[src/rtl/prog_load_ctrl.sv]
// prog_load_ctrl
// Program-load sequencer. While loading it owns the imem/dmem write ports and
// holds the core in reset. A UART byte stream is parsed as:
//   N_I (4 bytes LE), N_D (4 bytes LE), N_I instruction words, N_D data words
// where every word is little-endian. Instructions are packed four per 128-bit
// imem line, and data words are written one per dmem strobe.
//
// Ports:
//   clk           system clock
//   reset_x       asynchronous active-low reset
//   rx_valid      one-cycle strobe, rx_data holds a received byte
//   rx_data       received byte
//   prog_loading  loader owns memories (also core reset)
//   prog_loadaddr byte address of current write
//   prog_loaddata write data (imem: full line, dmem: [127:96])
//   prog_imem_we  one-cycle imem line write strobe
//   prog_dmem_we  one-cycle dmem word write strobe
//   done          load finished, sticky until reset
//   err           header count exceeds capacity, sticky until reset
module prog_load_ctrl #(
    parameter int ADDR_LEN   = 32,
    parameter int IMEM_LINES = 512,
    parameter int DMEM_WORDS = 2048,
    parameter int DMEM_BASE  = 0
) (
    input  logic                clk,
    input  logic                reset_x,
    input  logic                rx_valid,
    input  logic [7:0]          rx_data,
    output logic                prog_loading,
    output logic [ADDR_LEN-1:0] prog_loadaddr,
    output logic [127:0]        prog_loaddata,
    output logic                prog_imem_we,
    output logic                prog_dmem_we,
    output logic                done,
    output logic                err
);

    localparam int LINE_W = $clog2(IMEM_LINES);
    localparam int WORD_W = $clog2(DMEM_WORDS);
    localparam logic [31:0] IMEM_CAP = 32'(4 * IMEM_LINES);
    localparam logic [31:0] DMEM_CAP = 32'(DMEM_WORDS);

    typedef enum logic [2:0] {
        HDR_I, HDR_D, CHECK, INSN, FLUSH, DATA, FIN, ERR
    } state_t;

    state_t state_reg, state_next;

    logic [1:0]          byte_cnt_reg;
    logic [23:0]         asm_word;
    logic [31:0]         n_i_reg;
    logic [31:0]         n_d_reg;
    logic [127:0]        line_buf_reg;
    logic [1:0]          slot_reg;
    logic [LINE_W-1:0]   line_index_reg;
    logic [WORD_W-1:0]   word_index_reg;
    logic [ADDR_LEN-1:0] addr_reg;
    logic [127:0]        data_reg;
    logic                imem_we_reg;
    logic                dmem_we_reg;
    logic                done_reg;

    logic        accepting;
    logic        byte_ok;
    logic        word_done;
    logic [31:0] word_val;
    logic        over_cap;
    logic        more_data;

    // Bytes are taken in every phase up to and including DATA; this lets a
    // byte arriving during CHECK or FLUSH count toward the following word.
    assign accepting = (state_reg != FIN) && (state_reg != ERR);
    assign byte_ok   = rx_valid && accepting;
    assign word_done = byte_ok && (byte_cnt_reg == 2'd3);
    // The fourth byte is used straight from the input, so only three lanes
    // need storage.
    assign word_val  = {rx_data, asm_word};
    assign over_cap  = (n_i_reg > IMEM_CAP) || (n_d_reg > DMEM_CAP);
    assign more_data = (n_d_reg != 32'd0);

    // Byte lanes of the word assembler: lane gi captures byte gi of a word.
    genvar gi;
    generate
        for (gi = 0; gi < 3; gi++) begin : g_lane
            logic [7:0] lane_reg;
            always_ff @(posedge clk or negedge reset_x) begin
                if (!reset_x) begin
                    lane_reg <= 8'd0;
                end else if (byte_ok && (byte_cnt_reg == 2'(gi))) begin
                    lane_reg <= rx_data;
                end
            end
            assign asm_word[8*gi +: 8] = lane_reg;
        end
    endgenerate

    // State register
    always_ff @(posedge clk or negedge reset_x) begin
        if (!reset_x) begin
            state_reg <= HDR_I;
        end else begin
            state_reg <= state_next;
        end
    end

    // Next-state logic
    always_comb begin
        state_next = state_reg;
        case (state_reg)
            HDR_I: if (word_done) state_next = HDR_D;
            HDR_D: if (word_done) state_next = CHECK;
            CHECK: begin
                if (over_cap)                state_next = ERR;
                else if (n_i_reg != 32'd0)   state_next = INSN;
                else if (more_data)          state_next = DATA;
                else                         state_next = FIN;
            end
            INSN: begin
                if (word_done && (n_i_reg == 32'd1)) begin
                    if (slot_reg != 2'd3)    state_next = FLUSH;
                    else if (more_data)      state_next = DATA;
                    else                     state_next = FIN;
                end
            end
            FLUSH: state_next = more_data ? DATA : FIN;
            DATA:  if (word_done && (n_d_reg == 32'd1)) state_next = FIN;
            FIN:   state_next = FIN;
            ERR:   state_next = ERR;
            default: state_next = HDR_I;
        endcase
    end

    // Datapath: counters, line buffer and registered write port
    always_ff @(posedge clk or negedge reset_x) begin
        if (!reset_x) begin
            byte_cnt_reg   <= 2'd0;
            n_i_reg        <= 32'd0;
            n_d_reg        <= 32'd0;
            line_buf_reg   <= 128'd0;
            slot_reg       <= 2'd0;
            line_index_reg <= '0;
            word_index_reg <= '0;
            addr_reg       <= '0;
            data_reg       <= 128'd0;
            imem_we_reg    <= 1'b0;
            dmem_we_reg    <= 1'b0;
            done_reg       <= 1'b0;
        end else begin
            imem_we_reg <= 1'b0;
            dmem_we_reg <= 1'b0;

            if (byte_ok) begin
                byte_cnt_reg <= byte_cnt_reg + 2'd1;
            end

            case (state_reg)
                HDR_I: if (word_done) n_i_reg <= word_val;
                HDR_D: if (word_done) n_d_reg <= word_val;
                INSN: begin
                    if (word_done) begin
                        n_i_reg  <= n_i_reg - 32'd1;
                        slot_reg <= slot_reg + 2'd1;
                        if (slot_reg == 2'd3) begin
                            // Line complete: capture it together with the
                            // incoming word so the buffer can clear at once.
                            data_reg       <= {word_val, line_buf_reg[95:0]};
                            addr_reg       <= ADDR_LEN'({line_index_reg, 4'b0000});
                            imem_we_reg    <= 1'b1;
                            line_index_reg <= line_index_reg + LINE_W'(1);
                            line_buf_reg   <= 128'd0;
                        end else begin
                            line_buf_reg[{slot_reg, 5'b00000} +: 32] <= word_val;
                        end
                    end
                end
                FLUSH: begin
                    // Partial last line; unfilled slots are still zero.
                    data_reg       <= line_buf_reg;
                    addr_reg       <= ADDR_LEN'({line_index_reg, 4'b0000});
                    imem_we_reg    <= 1'b1;
                    line_index_reg <= line_index_reg + LINE_W'(1);
                    line_buf_reg   <= 128'd0;
                    slot_reg       <= 2'd0;
                end
                DATA: begin
                    if (word_done) begin
                        n_d_reg        <= n_d_reg - 32'd1;
                        data_reg       <= {word_val, 96'd0};
                        addr_reg       <= ADDR_LEN'(DMEM_BASE) +
                                          ADDR_LEN'({word_index_reg, 2'b00});
                        dmem_we_reg    <= 1'b1;
                        word_index_reg <= word_index_reg + WORD_W'(1);
                    end
                end
                default: ;
            endcase

            // FIN may be entered in the same cycle as the final strobe is
            // registered; done rises only once that strobe has been issued.
            // With nothing to load, done rises straight out of CHECK.
            if ((state_reg == FIN) ||
                ((state_reg == CHECK) && (state_next == FIN))) begin
                done_reg <= 1'b1;
            end
        end
    end

    assign prog_loading  = ~done_reg;
    assign prog_loadaddr = addr_reg;
    assign prog_loaddata = data_reg;
    assign prog_imem_we  = imem_we_reg;
    assign prog_dmem_we  = dmem_we_reg;
    assign done          = done_reg;
    assign err           = (state_reg == ERR);

endmodule
[config.mk]
export PLATFORM = asap7
export DESIGN_NAME = prog_load_ctrl
export DESIGN_NICKNAME = d
export VERILOG_FILES = /design/src/rtl/prog_load_ctrl.sv
export SDC_FILE = /design/constraint.sdc
export NUM_CORES = 1
export LEC_CHECK = 0
export BUFFER_PORTS_ARGS = -buffer_cell BUFx2_ASAP7_75t_R
export CORE_MARGIN = 0.75
export CORE_UTILIZATION = 50
export CORNER = WC
export CTS_CLUSTER_DIAMETER = 20
export DETAILED_ROUTE_END_ITERATION = 7
export PLACE_DENSITY = 0.76
export SYNTH_ARGS = -nofsm -noshare
export SYNTH_HDL_FRONTEND = slang
export SYNTH_SLANG_ARGS = --single-unit
[constraint.sdc]
# times in ps, capacitances in fF
create_clock -name clk -period 1631 [get_ports clk]
set_input_delay 0 -clock clk [delete_from_list [all_inputs] [get_ports clk]]
set_output_delay 0 -clock clk [all_outputs]
set_load 2 [all_outputs]
After elaboration in Yosys (flattened, before gate mapping)
Cells that the tools add are included.
- mux-type cells: 36
- $add $sub $neg: 7
- equality and inequality tests: 22
- reductions and logical operators: 25
- div/mod/pow operators: 0
- $mul: 0
- shifts and indexed selects: 2
- magnitude comparators: 2
- bitwise logic cells: 1
- operators with widths (cell ; count):
    2-to-1 mux 128 bit ; 5
    one-hot mux 128 bit (3 select lines) ; 1
    one-hot mux 128 bit (2 select lines) ; 1
    2-to-1 mux 32 bit ; 6
    bitwise mux 128 bit ; 1
    one-hot mux 32 bit (2 select lines) ; 2
    variable shift 32 x 9 -> 128 bit, first input constant ; 1
    indexed part select 32 x 9 -> 128 bit ; 1
    one-hot mux 32 bit (3 select lines) ; 1
    == test 32 x 1 -> 1 bit, second input constant ; 2
    > comparator 32 x 12 -> 1 bit, second input constant ; 2
    nonzero test 32 bit ; 2
    subtractor 32 x 1 -> 32 bit, second input constant ; 2
    one-hot mux 3 bit (8 select lines) ; 1
    2-to-1 mux 3 bit ; 7
    2-to-1 mux 9 bit ; 2
    one-hot mux 9 bit (2 select lines) ; 1
    == test 3 bit, second input constant ; 5
    != test 2 bit, second input constant ; 6
    adder 11 x 1 -> 11 bit, second input constant ; 1
    adder 9 x 1 -> 9 bit, second input constant ; 1
    logical AND 1 bit ; 9
    negation 7 -> 9 bit ; 1
    AND reduction 3 bit ; 3
    other kinds (18) ; 31
- bits in latches: 0
- ROM bits: 0
- flip-flop bits (word level): 406
- output and inout port bits: 165
- RAM bits: 0
- memories: 0
- input bits: 11

Depth between registers and ports, before layout
Gate-level depths: netlist (run 1).
- depth in word-level cells: 10
- depth in mapped cells: 9

Worst setup path before layout (run 1)
Ideal clock, no wire load.
- kind: register to register
- start point: register byte_cnt_reg[0]
- end point: register line_index_reg[8]
- library setup time: 34.2 ps
- path buffers: 0
- setup slack: 1071.0 ps
- arrival: 525.8 ps
- stages on the path, launching flop included: 7
- period minus slack after synthesis: 560.0 ps
- required time: 1596.8 ps
- cell sequence: DFFASRHQNx1 > OR2x2 > OR5x1 > OA21x2 > OR5x1 > OR5x1 > XOR2x2
- word-level cells in the longest chain between the ends: 4
- RTL lines (element ; RTL line ; text):
    from (decl) ; 50 ; logic [1:0] byte_cnt_reg;
    from (signal assigned) ; 154 ; byte_cnt_reg <= byte_cnt_reg + 2'd1;
    == test 2 bit ; 75 ; assign word_done = byte_ok && (byte_cnt_reg == 2'd3);
    logical AND 1 bit ; 75 ;
    != test 2 bit (no source line) ; -- ;
    AND reduction 3 bit (no source line) ; -- ;
    to (signal assigned) ; 170 ; line_index_reg <= line_index_reg + LINE_W'(1);
    to (signal assigned) ; 182 ; line_index_reg <= line_index_reg + LINE_W'(1);
    to (decl) ; 56 ; logic [LINE_W-1:0] line_index_reg;
Every way passes these cells.
A chain may end at the register's enable or synchronous reset.

Worst setup path after layout (run 1)
- start point: register state_reg[2]
- end point: register data_reg[104], in the netlist prog_loaddata[104]
- word-level cells in the longest chain between the ends: 6
- RTL lines (element ; RTL line ; text):
    from (decl) ; 48 ; state_t state_reg, state_next;
    from (signal assigned) ; 103 ; state_reg <= state_next;
    != test 3 bit ; 73 ; assign accepting = (state_reg != FIN) && (state_reg != ERR);
    logical AND 1 bit ; 73 ;
    logical AND 1 bit ; 74 ; assign byte_ok = rx_valid && accepting;
    logical AND 1 bit ; 75 ;
    != test 2 bit (no source line) ; -- ;
    AND reduction 4 bit (no source line) ; -- ;
    to (signal assigned) ; 167 ; data_reg <= {word_val, line_buf_reg[95:0]};
    to (signal assigned) ; 179 ; data_reg <= line_buf_reg;
    to (signal assigned) ; 189 ; data_reg <= {word_val, 96'd0};
    to (decl) ; 59 ; logic [127:0] data_reg;
Parallel ways exist; a longest one is shown, timed or not.

==> impl_metrics.env, run 1 <==
export IMPL_outcome="finished clean"
export IMPL_rsz0062_at_grt="no"
export IMPL_start_util=0.502
export IMPL_clk_path_buf_depth=3
export IMPL_cts_htree_levels=1
export IMPL_antennaDiodeCount=0
export IMPL_required_ps=1721
export IMPL_hold_class="in -> reg"
export IMPL_largest_register_ffs=128
export IMPL_r2r_worst_path_cells=6
export IMPL_yosys_warnings=1
export IMPL_p_clk_frac=0.474
export IMPL_layoutNonFillerInstCount=2310
export IMPL_fin_tns_setup_ps=0
export IMPL_cpPeakStageDelay_ps=141
export IMPL_area_growth_pct=11.3
export IMPL_hpwlAfterDp_um=3860
export IMPL_arrival_ps=887
export IMPL_p_per_area_mw_per_mm2=1020
export IMPL_grt_pass1_vias=15581
export IMPL_crit_end="prog_loaddata[104]"
export IMPL_finalSetupViolCount=0
export IMPL_dp_cells=2248
export IMPL_cts_setup_buffers=0
export IMPL_ant_nets=0
export IMPL_fin_crit_ps=797
export IMPL_slew_headroom=0.137
export IMPL_p_sw_mw=0.0777
export IMPL_drive_above_1_share=0.166
export IMPL_die_h_um=24.0
export IMPL_die_area_um2=575
export IMPL_reg2reg_to="prog_loaddata[104]"
export IMPL_cp_cell_sequence="BUFx2, OR2x2, OA21x2, BUFx5, AND2x2, AO21x1"
export IMPL_multiInputGateArea_um2=90.8
export IMPL_cts_buffers=19
export IMPL_port_buffers=154
export IMPL_power_share_combinational=0.051
export IMPL_grt_max_degree=99
export IMPL_worst_pin_slew_ps=276
export IMPL_vias=18114
export IMPL_coreArea_um2=503
export IMPL_ff2ff_setup_slack_ps=834
export IMPL_die_x_um=24.0
export IMPL_slew_violations=0
export IMPL_critPathMaxFanout=75
export IMPL_ff_latch_area_um2=134
export IMPL_netSwitchingFraction=0.270
export IMPL_grt_usage=0.121
export IMPL_ys_types=32
export IMPL_p_int_mw=0.207
export IMPL_clock_root_buffer="BUFx8"
export IMPL_cts_tree="built"
export IMPL_critical_path_depth=6
export IMPL_clkTransAtPathRegs_ps=28
export IMPL_m3_length_um=3080
export IMPL_route_layer_m2_wl_um=1860
export IMPL_synthCells=1746
export IMPL_cts_sinks=353
export IMPL_avgSynthCellArea_um2=0.145
export IMPL_cp_top_family="simple AND/OR/NAND/NOR gates"
export IMPL_total_leakage_power_nw=2990
export IMPL_endpoint_kind="register"
export IMPL_startpoint="state_reg[2]"
export IMPL_max_cap_viol_count=0
export IMPL_syn_area_um2=253
export IMPL_clkLatencyLatePin_ps=126
export IMPL_ioPinCount=176
export IMPL_place_congestion=0.568
export IMPL_cts_hold_buf=30
export IMPL_cp_slowest_cell="DFFASRHQNx1"
export IMPL_finalWirelength_um=5900
export IMPL_wl_per_cell_um=2.55
export IMPL_seqPwrFrac=0.475
export IMPL_gr_total_overflow=0
export IMPL_viasPerCell=7.84
export IMPL_ys_seq_elements=353
export IMPL_hold_viol=0
export IMPL_post_route_period_util=0.488
export IMPL_dr_wl_m4_um=821
export IMPL_grt_pass1_wl_um=8890
export IMPL_rows=83
export IMPL_start_kind="register"
export IMPL_skew_ps=13.8
export IMPL_drt_iter0_drc=660
export IMPL_n_fill_cell=2482
export IMPL_seq_area_frac_synth=0.530
export IMPL_fmax_ghz=1.26
export IMPL_peakVddDrop_uv=887
export IMPL_total_power_mw=0.288
export IMPL_crit_type="reg -> reg"
export IMPL_final_nets=2144
export IMPL_synth_area_top_cells="DFFASRHQNx1 53%, AO21x1 6.9%, BUFx2 5.8%"
export IMPL_synth_top_cell_by_area="DFFASRHQNx1"
export IMPL_firstDrtPassIters=4
export IMPL_rr_startpoint="state_reg[2]"
export IMPL_cp_num_buf_inv=2
export IMPL_drc=0
export IMPL_yosys_area_top_type_share=0.530
-- worst reg2reg max path, stage by stage (launching register included) --
cell,delay (ps)
DFFASRHQNx1,141
BUFx2,106
OR2x2,127
OA21x2,80
BUFx5,90
AND2x2,143
AO21x1,72
-- final cells by class --
cell class              count  share of cell area
repair buffers            204              0.0547
multi-input cells         896               0.323
flip-flops and latches    353               0.476
clock inverters             4             0.00207
clock buffers              28              0.0246
tie cells                 374              0.0582
inverters                 285              0.0445
well taps                 166              0.0172
-- cells in the final DEF, fill, tap and decap left out, types with 4 or more instances in the layout --
master / synthesis / routed
AOI22x1: 21 / 21
BUFx8: 0 / 7
AND4x1: 36 / 36
NAND2x1: 20 / 20
OR5x1: 5 / 5
AND2x2: 41 / 41
XNOR2x2: 5 / 5
DFFASRHQNx1: 353 / 353
BUFx3: 8 / 6
OAI22x1: 17 / 17
BUFx16f: 0 / 16
OA211x2: 5 / 5
INVx1: 285 / 284
AO221x1: 12 / 12
AND5x1: 13 / 13
AO32x1: 81 / 81
OA21x2: 42 / 42
AO21x1: 199 / 198
BUFx2: 202 / 196
OR2x2: 9 / 9
TIEHIx1: 1 / 353
AO22x1: 4 / 4
OR3x1: 64 / 64
AND3x1: 148 / 148
OR4x1: 4 / 4
OAI21x1: 89 / 89
XOR2x2: 12 / 12
NOR2x1: 39 / 39
TIELOx1: 1 / 21
AOI21x1: 25 / 25
-- through the flow --
| step | hold slack, ps | utilization | setup slack [ps] | instance area, µm² |
|---|---|---|---|---|
| finish | 4.83 | 0.559 | 834 | 281 |
| CTS | 0.720 | 0.559 | 845 | 281 |
| floorplan | -28.2 | - | 1071 | 269 |
| global route | 2.64 | 0.559 | 813 | 281 |
| global placement | 44.7 | 0.539 | 858 | 271 |
| detailed placement | 45.4 | 0.539 | 850 | 271 |
-- cells in the mapped netlist --
library cell	number
OA21x2	42
AND5x1	13
OR4x1	4
DFFASRHQNx1	353
AO21x1	199
OR5x1	5
AO31x2	2
AOI22x1	21
AOI21x1	25
OR3x1	64
NOR2x1	39
OA33x2	1
OR2x2	9
INVx1	285
AO22x1	4
AND3x1	148
OAI21x1	89
XNOR2x2	5
AND2x2	41
AND4x1	36
AO32x1	81
AO221x1	12
BUFx3	8
NAND2x1	20
XOR2x2	12
TIEHIx1	1
OAI22x1	17
OA211x2	5
AOI221x1	1
BUFx2	202
TIELOx1	1
OA22x2	1
-- power groups by stage --
stage                     Clock [mW]  Sequential (mW)  Combinational [mW]
final                          0.136            0.137              0.0146
after global routing           0.143            0.137              0.0156
after CTS                      0.137            0.137              0.0142
after detailed placement           0            0.140              0.0130
after global placement             0            0.140              0.0130
after floorplan                    0            0.140             0.00847
-- cell families (layout without fill, tap and decap cells) --
kind of cell    count (synthesis)  in the layout  share of synthesized area
compound gates                500            500                      0.213
xor+xnor                       17             17                     0.0108
buf+inv                       495            521                      0.110
flops                         353            353                      0.530
other cells                     2            374                   0.000346
simple gates                  379            379                      0.136
-- layer usage --
metal	vias to the layer above	GRT usage	part of all wire
M3	1571	0.258	0.52
M1	6237	-	-
M6	0	0	0
M4	147	0.0272	0.14
M2	10159	0.283	0.32
M5	0	0.0211	0.024
M7	-	0	0
-- worst min path at each step --
stage,from,endpoint,cells after the start
after floorplan,reset_x,byte_cnt_reg[0],0
after global placement,reset_x,prog_loaddata[20],1
after detailed placement,reset_x,prog_loaddata[20],1
after CTS,rx_data[0],n_i_reg[24],5
after global routing,rx_data[4],n_i_reg[28],5
final,rx_data[4],n_i_reg[28],5
Note: power is estimated with default switching activity, not from simulation.
==> inputs of run 2 (changes only) <==
clock period = 771 ps   (was 1631 ps; I/O delays follow)
==> run 2 against run 1 <==
  * Combinational power is 97% higher
  * Register-to-register slack worse by 720 ps
  * Utilization is 0.41 points higher
  * Sequential power is 110% higher
  * Final area is 0.73% higher
  * Worst setup slack worse by 720 ps
  * Final cell count is 0.87% higher
  * Clock skew is 0.45 ps higher
  * First-iteration DRC count is 27% higher
  * Sequential share of layout area is 0.34 points lower
  * Non-clock buffer count is 16 higher
  * Hold slack worse by 2.1 ps
  * Critical endpoint is now n_i_reg[6]
==> impl_metrics.env, run 2 (synthesized netlist as in run 1, its figures left out) <==
export IMPL_fmax_ghz=1.53
export IMPL_netSwitchingFraction=0.273
export IMPL_area_growth_pct=12.1
export IMPL_vias=18215
export IMPL_layoutNonFillerInstCount=2330
export IMPL_die_area_um2=575
export IMPL_rr_startpoint="state_reg[1]"
export IMPL_start_kind="register"
export IMPL_drt_iter0_drc=841
export IMPL_fin_tns_setup_ps=0
export IMPL_final_cell_mix="353 x DFFASRHQNx1, 353 x TIEHIx1, 284 x INVx1"
export IMPL_crit_type="reg -> reg"
export IMPL_cts_buffers=20
export IMPL_worst_pin_slew_ps=296
export IMPL_post_route_period_util=0.846
export IMPL_hpwlAfterDp_um=3860
export IMPL_hold_viol=0
export IMPL_endpoint_kind="register"
export IMPL_finalSetupViolCount=0
export IMPL_min_path_cells=4
export IMPL_place_congestion=0.576
export IMPL_cts_hold_buf=35
export IMPL_rows=83
export IMPL_p_int_mw=0.453
export IMPL_postLayoutCoreUtil=0.563
export IMPL_antennaDiodeCount=0
export IMPL_total_leakage_power_nw=3050
export IMPL_reg2reg_to="n_i_reg[6]"
export IMPL_drc=0
export IMPL_slew_violations=0
export IMPL_max_cap_viol_count=0
export IMPL_largest_register_ffs=128
export IMPL_cts_sinks=353
export IMPL_seqPwrFrac=0.460
export IMPL_clkLatencyLatePin_ps=130
export IMPL_grt_pass1_wl_um=8890
export IMPL_gr_total_overflow=0
export IMPL_start_util=0.502
export IMPL_clk_path_buf_depth=3
export IMPL_die_h_um=24.0
export IMPL_total_power_mw=0.627
export IMPL_clock_root_buffer="BUFx8"
export IMPL_wl_per_cell_um=2.51
export IMPL_critPathMaxFanout=23
export IMPL_min_delay_worst_endpoint="g_lane[0].lane_reg[0]"
export IMPL_grt_usage=0.120
export IMPL_p_clk_frac=0.494
export IMPL_rsz0062_at_grt="no"
export IMPL_grt_pass1_vias=15851
export IMPL_viasPerCell=7.82
export IMPL_clkTransAtPathRegs_ps=27
export IMPL_fin_crit_ps=652
export IMPL_cts_setup_buffers=0
export IMPL_required_ps=857
export IMPL_dp_cells=2258
export IMPL_slew_headroom=0.0748
export IMPL_outcome="finished clean"
export IMPL_finalWirelength_um=5850
export IMPL_drive_above_1_share=0.174
export IMPL_skew_ps=14.2
export IMPL_final_nets=2161
export IMPL_peakVddDrop_uv=1470
export IMPL_firstDrtPassIters=4
export IMPL_grt_max_degree=102
export IMPL_cts_tree="built"
export IMPL_p_sw_mw=0.171
export IMPL_hold_class="in -> reg"
export IMPL_min_delay_start="rx_data[0]"
export IMPL_ff2ff_setup_slack_ps=119
export IMPL_ant_nets=0
export IMPL_die_x_um=24.0
export IMPL_arrival_ps=738
export IMPL_cts_htree_levels=1
export IMPL_coreArea_um2=503
export IMPL_p_per_area_mw_per_mm2=2210
export IMPL_ioPinCount=176
export IMPL_r2r_worst_path_cells=6
export IMPL_power_share_combinational=0.046
export IMPL_port_buffers=154
run 2: worst max-delay path by stage:
stage / from / end / slack, ps / depth (start not counted)
2_1_floorplan: byte_cnt_reg[0] / line_index_reg[8] / 211 / 6
3_3_place_gp: byte_cnt_reg[0] / line_index_reg[8] / 152 / 6
3_5_place_dp: byte_cnt_reg[0] / line_index_reg[8] / 141 / 6
4_1_cts: byte_cnt_reg[0] / line_index_reg[8] / 137 / 6
5_1_grt: state_reg[1] / n_i_reg[6] / 110 / 6
6_report: state_reg[1] / n_i_reg[6] / 119 / 6
run 2: through the flow:
stage | area [µm²] | setup slack, ps | hold WS [ps]
2_1_floorplan | 269 | 211 | -28.2
3_5_place_dp | 272 | 141 | 36.1
4_1_cts | 283 | 137 | 0.274
5_1_grt | 283 | 110 | 0.159
3_3_place_gp | 272 | 152 | 37.2
6_report | 283 | 119 | 2.77
run 2: routing by layer:
metal,vias up,share of wire,wire length (µm),global-route usage
M2,10076,0.31,1790,0.277
M5,0,0.026,151,0.0229
M6,0,0,0,0
M1,6274,-,-,-
M3,1692,0.53,3080,0.259
M4,173,0.14,833,0.0272
M7,-,0,0,0
run 2: final cells by class:
type	instances	area [µm²]
Clock buffer	29	7.48
Clock inverter	7	0.656
Fill cell	2404	220
Inverter	285	12.5
Multi-Input combinational cell	896	90.8
Sequential cell	353	134
Tap cell	166	4.84
Tie cell	374	16.4
Timing Repair Buffer	220	16.8
run 2: critical path: stages (launching register included):
cell and delay, ps:
DFFASRHQNx1 149, OA21x2 79, AND3x1 83, OR2x2 108
BUFx2 105, OAI21x1 44, AOI22x1 27
run 2: power groups by stage:
stage / Clock (mW) / Combinational [mW] / Sequential, mW
final: 0.310 / 0.0288 / 0.289
after global routing: 0.322 / 0.0309 / 0.289
after CTS: 0.310 / 0.0280 / 0.289
after detailed placement: 0 / 0.0254 / 0.296
after global placement: 0 / 0.0253 / 0.296
after floorplan: 0 / 0.0156 / 0.296
==> inputs of run 3 (changes only) <==
ABC_AREA = 1   (was unset)
clock period = 660 ps   (was 771 ps; I/O delays follow)
==> run 3 against run 2 <==
  * Register-to-register slack got worse by 100 ps
  * Synthesized area up 2.2%
  * Clock power up 14%
  * Utilization is 1.1 points higher
  * Clock skew increased by 2.7 ps
  * Sequential power is 5% higher
  * Critical path type unchanged
  * Hold slack got worse by 0.17 ps
  * Routed wire length fell by 7.3%
  * Global-route usage fell by 0.85 points
  * First-iteration DRC count is 36% lower
==> impl_metrics.env, run 3 <==
export IMPL_outcome="finished clean"
export IMPL_synth_common_cells="353 x DFFASRHQNx1, 336 x INVx1, 159 x AO21x1"
export IMPL_synth_most_common_cell="DFFASRHQNx1"
export IMPL_cts_buffers=20
export IMPL_yosys_warnings=1
export IMPL_post_route_period_util=0.972
export IMPL_n_fill_cell=2487
export IMPL_rsz0062_at_grt="no"
export IMPL_place_congestion=0.588
export IMPL_required_ps=759
export IMPL_multiInputGateArea_um2=96.2
export IMPL_drive_above_1_share=0.210
export IMPL_total_leakage_power_nw=3110
export IMPL_finalSetupViolCount=0
export IMPL_drt_iter0_drc=535
export IMPL_die_area_um2=587
export IMPL_grt_pass1_wl_um=8490
export IMPL_synthCells=1786
export IMPL_total_power_mw=0.694
export IMPL_slew_violations=0
export IMPL_ff2ff_setup_slack_ps=19
export IMPL_slew_headroom=0.146
export IMPL_syn_area_um2=258
export IMPL_clkTransAtPathRegs_ps=25
export IMPL_place_area_um2=280
export IMPL_cts_tree="built"
export IMPL_clkLatencyLatePin_ps=134
export IMPL_arrival_ps=741
export IMPL_ant_nets=0
export IMPL_largest_register_ffs=128
export IMPL_hpwlAfterDp_um=3800
export IMPL_ys_seq_elements=353
export IMPL_synthFlopType="DFFASRHQNx1"
export IMPL_coreArea_um2=508
export IMPL_cts_setup_buffers=0
export IMPL_crit_type="reg -> reg"
export IMPL_die_h_um=24.2
export IMPL_drc=0
export IMPL_fmax_ghz=1.56
export IMPL_endpoint_kind="register"
export IMPL_cts_sinks=353
export IMPL_wl_per_cell_um=2.25
export IMPL_final_cell_mix="353 x DFFASRHQNx1, 353 x TIEHIx1, 334 x INVx1"
export IMPL_grt_max_degree=87
export IMPL_clk_path_buf_depth=3
export IMPL_avgSynthCellArea_um2=0.145
export IMPL_area_growth_pct=13.0
export IMPL_viasPerCell=7.26
export IMPL_ys_types=36
export IMPL_critPathMaxFanout=55
export IMPL_yosys_area_top_type_share=0.518
export IMPL_skew_ps=17.0
export IMPL_cts_htree_levels=1
export IMPL_finalWirelength_um=5430
export IMPL_max_cap_viol_count=0
export IMPL_seq_area_frac_synth=0.518
export IMPL_fin_tns_setup_ps=0
export IMPL_peakVddDrop_uv=1740
export IMPL_firstDrtPassIters=5
export IMPL_ioPinCount=176
export IMPL_p_per_area_mw_per_mm2=2380
export IMPL_gr_total_overflow=0
export IMPL_start_util=0.508
export IMPL_rows=83
export IMPL_worst_pin_slew_ps=273
export IMPL_port_buffers=154
export IMPL_stdcell_area_um2=292
export IMPL_fin_crit_ps=641
export IMPL_die_x_um=24.2
export IMPL_synth_area_top_cells="DFFASRHQNx1 52%, INVx1 5.7%, AO21x1 5.4%"
export IMPL_synth_top_cell_by_area="DFFASRHQNx1"
export IMPL_grt_usage=0.111
export IMPL_start_kind="register"
export IMPL_vias=17556
export IMPL_final_nets=2248
export IMPL_async_reset_ff_frac=1.00
export IMPL_hold_class="in -> reg"
export IMPL_grt_pass1_vias=15594
export IMPL_cts_hold_buf=42
export IMPL_hold_viol=0
export IMPL_antennaDiodeCount=0
export IMPL_clock_root_buffer="BUFx8"
export IMPL_postLayoutCoreUtil=0.574
export IMPL_ff_latch_area_um2=134
==> run 3: cell count changes after synthesis, moves of 49 or more <==
cell | before | now
NOR2x1 | 39 | 131
AO22x2 | 0 | 59
NAND2x1 | 20 | 117
INVx1 | 285 | 336
BUFx2 | 202 | 153
OAI21x1 | 89 | 38
OR3x1 | 64 | 9
AND3x1 | 148 | 71
AO22x1 | 4 | 57
==> run 3: path summary, 6_finish.rpt <==
check,from,end,cells after the start
worst max-delay path,state_reg[2],line_index_reg[4],11
worst min-delay path,rx_data[6],g_lane[1].lane_reg[6],5
max in group asynchronous,reset_x,prog_loadaddr[5],6
worst min register to register,n_i_reg[3],n_i_reg[3],1
min in group asynchronous,reset_x,prog_loaddata[3],6
worst max register to register,state_reg[2],line_index_reg[4],11
==> run 3: metal layers <==
metal	vias to the layer above	track usage	wire [µm]
M7	-	0	0
M6	0	0	0
M5	0	0.0178	127
M4	158	0.0232	720
M3	1394	0.227	2710
M2	9755	0.279	1870
M1	6249	-	-
==> run 3: worst max-delay path: stages (launching register included) <==
cell         delay (ps)
DFFASRHQNx1          92
BUFx2                76
NAND2x2              41
INVx2                21
AND2x4               42
NAND2x2              22
AND2x4               36
NOR2x2               26
BUFx5                68
NAND2x1              64
NOR2x1               29
XNOR2x2              47
==> run 3: layout make-up <==
class	instances	share of cell area
clock buffers	23	0.0229
clock inverters	13	0.00490
inverters	339	0.0511
multi-input cells	918	0.330
flip-flops and latches	353	0.459
well taps	166	0.0166
tie cells	374	0.0561
repair buffers	231	0.0602
==> run 3: kinds of logic (layout without fill, tap and decap cells) <==
group | Yosys count | after routing | share of synthesized area
AO/OA/AOI/OAI | 482 | 482 | 0.209
XOR/XNOR | 28 | 28 | 0.0174
buffers and inverters | 513 | 606 | 0.109
flip-flops | 353 | 353 | 0.518
other | 2 | 374 | 0.000339
AND/OR/NAND/NOR | 408 | 408 | 0.146
==> run 3: power breakdown <==
group          switching, mW  total, mW  internal [mW]  leakage (nW)
registers           0.000438      0.304          0.303           734
logic                 0.0276     0.0351        0.00536          2210
clock network          0.177      0.354          0.177           166
==> run 3: stage by stage <==
stage                     cells  hold WS [ps]  worst slack (ps)
after floorplan            2158         -28.2               126
after global placement     2338          39.9              70.1
after detailed placement   2338          39.9              61.3
after CTS                  2416          1.83              54.6
after global routing       2417          2.76              9.58
final                      2417          2.60              18.7
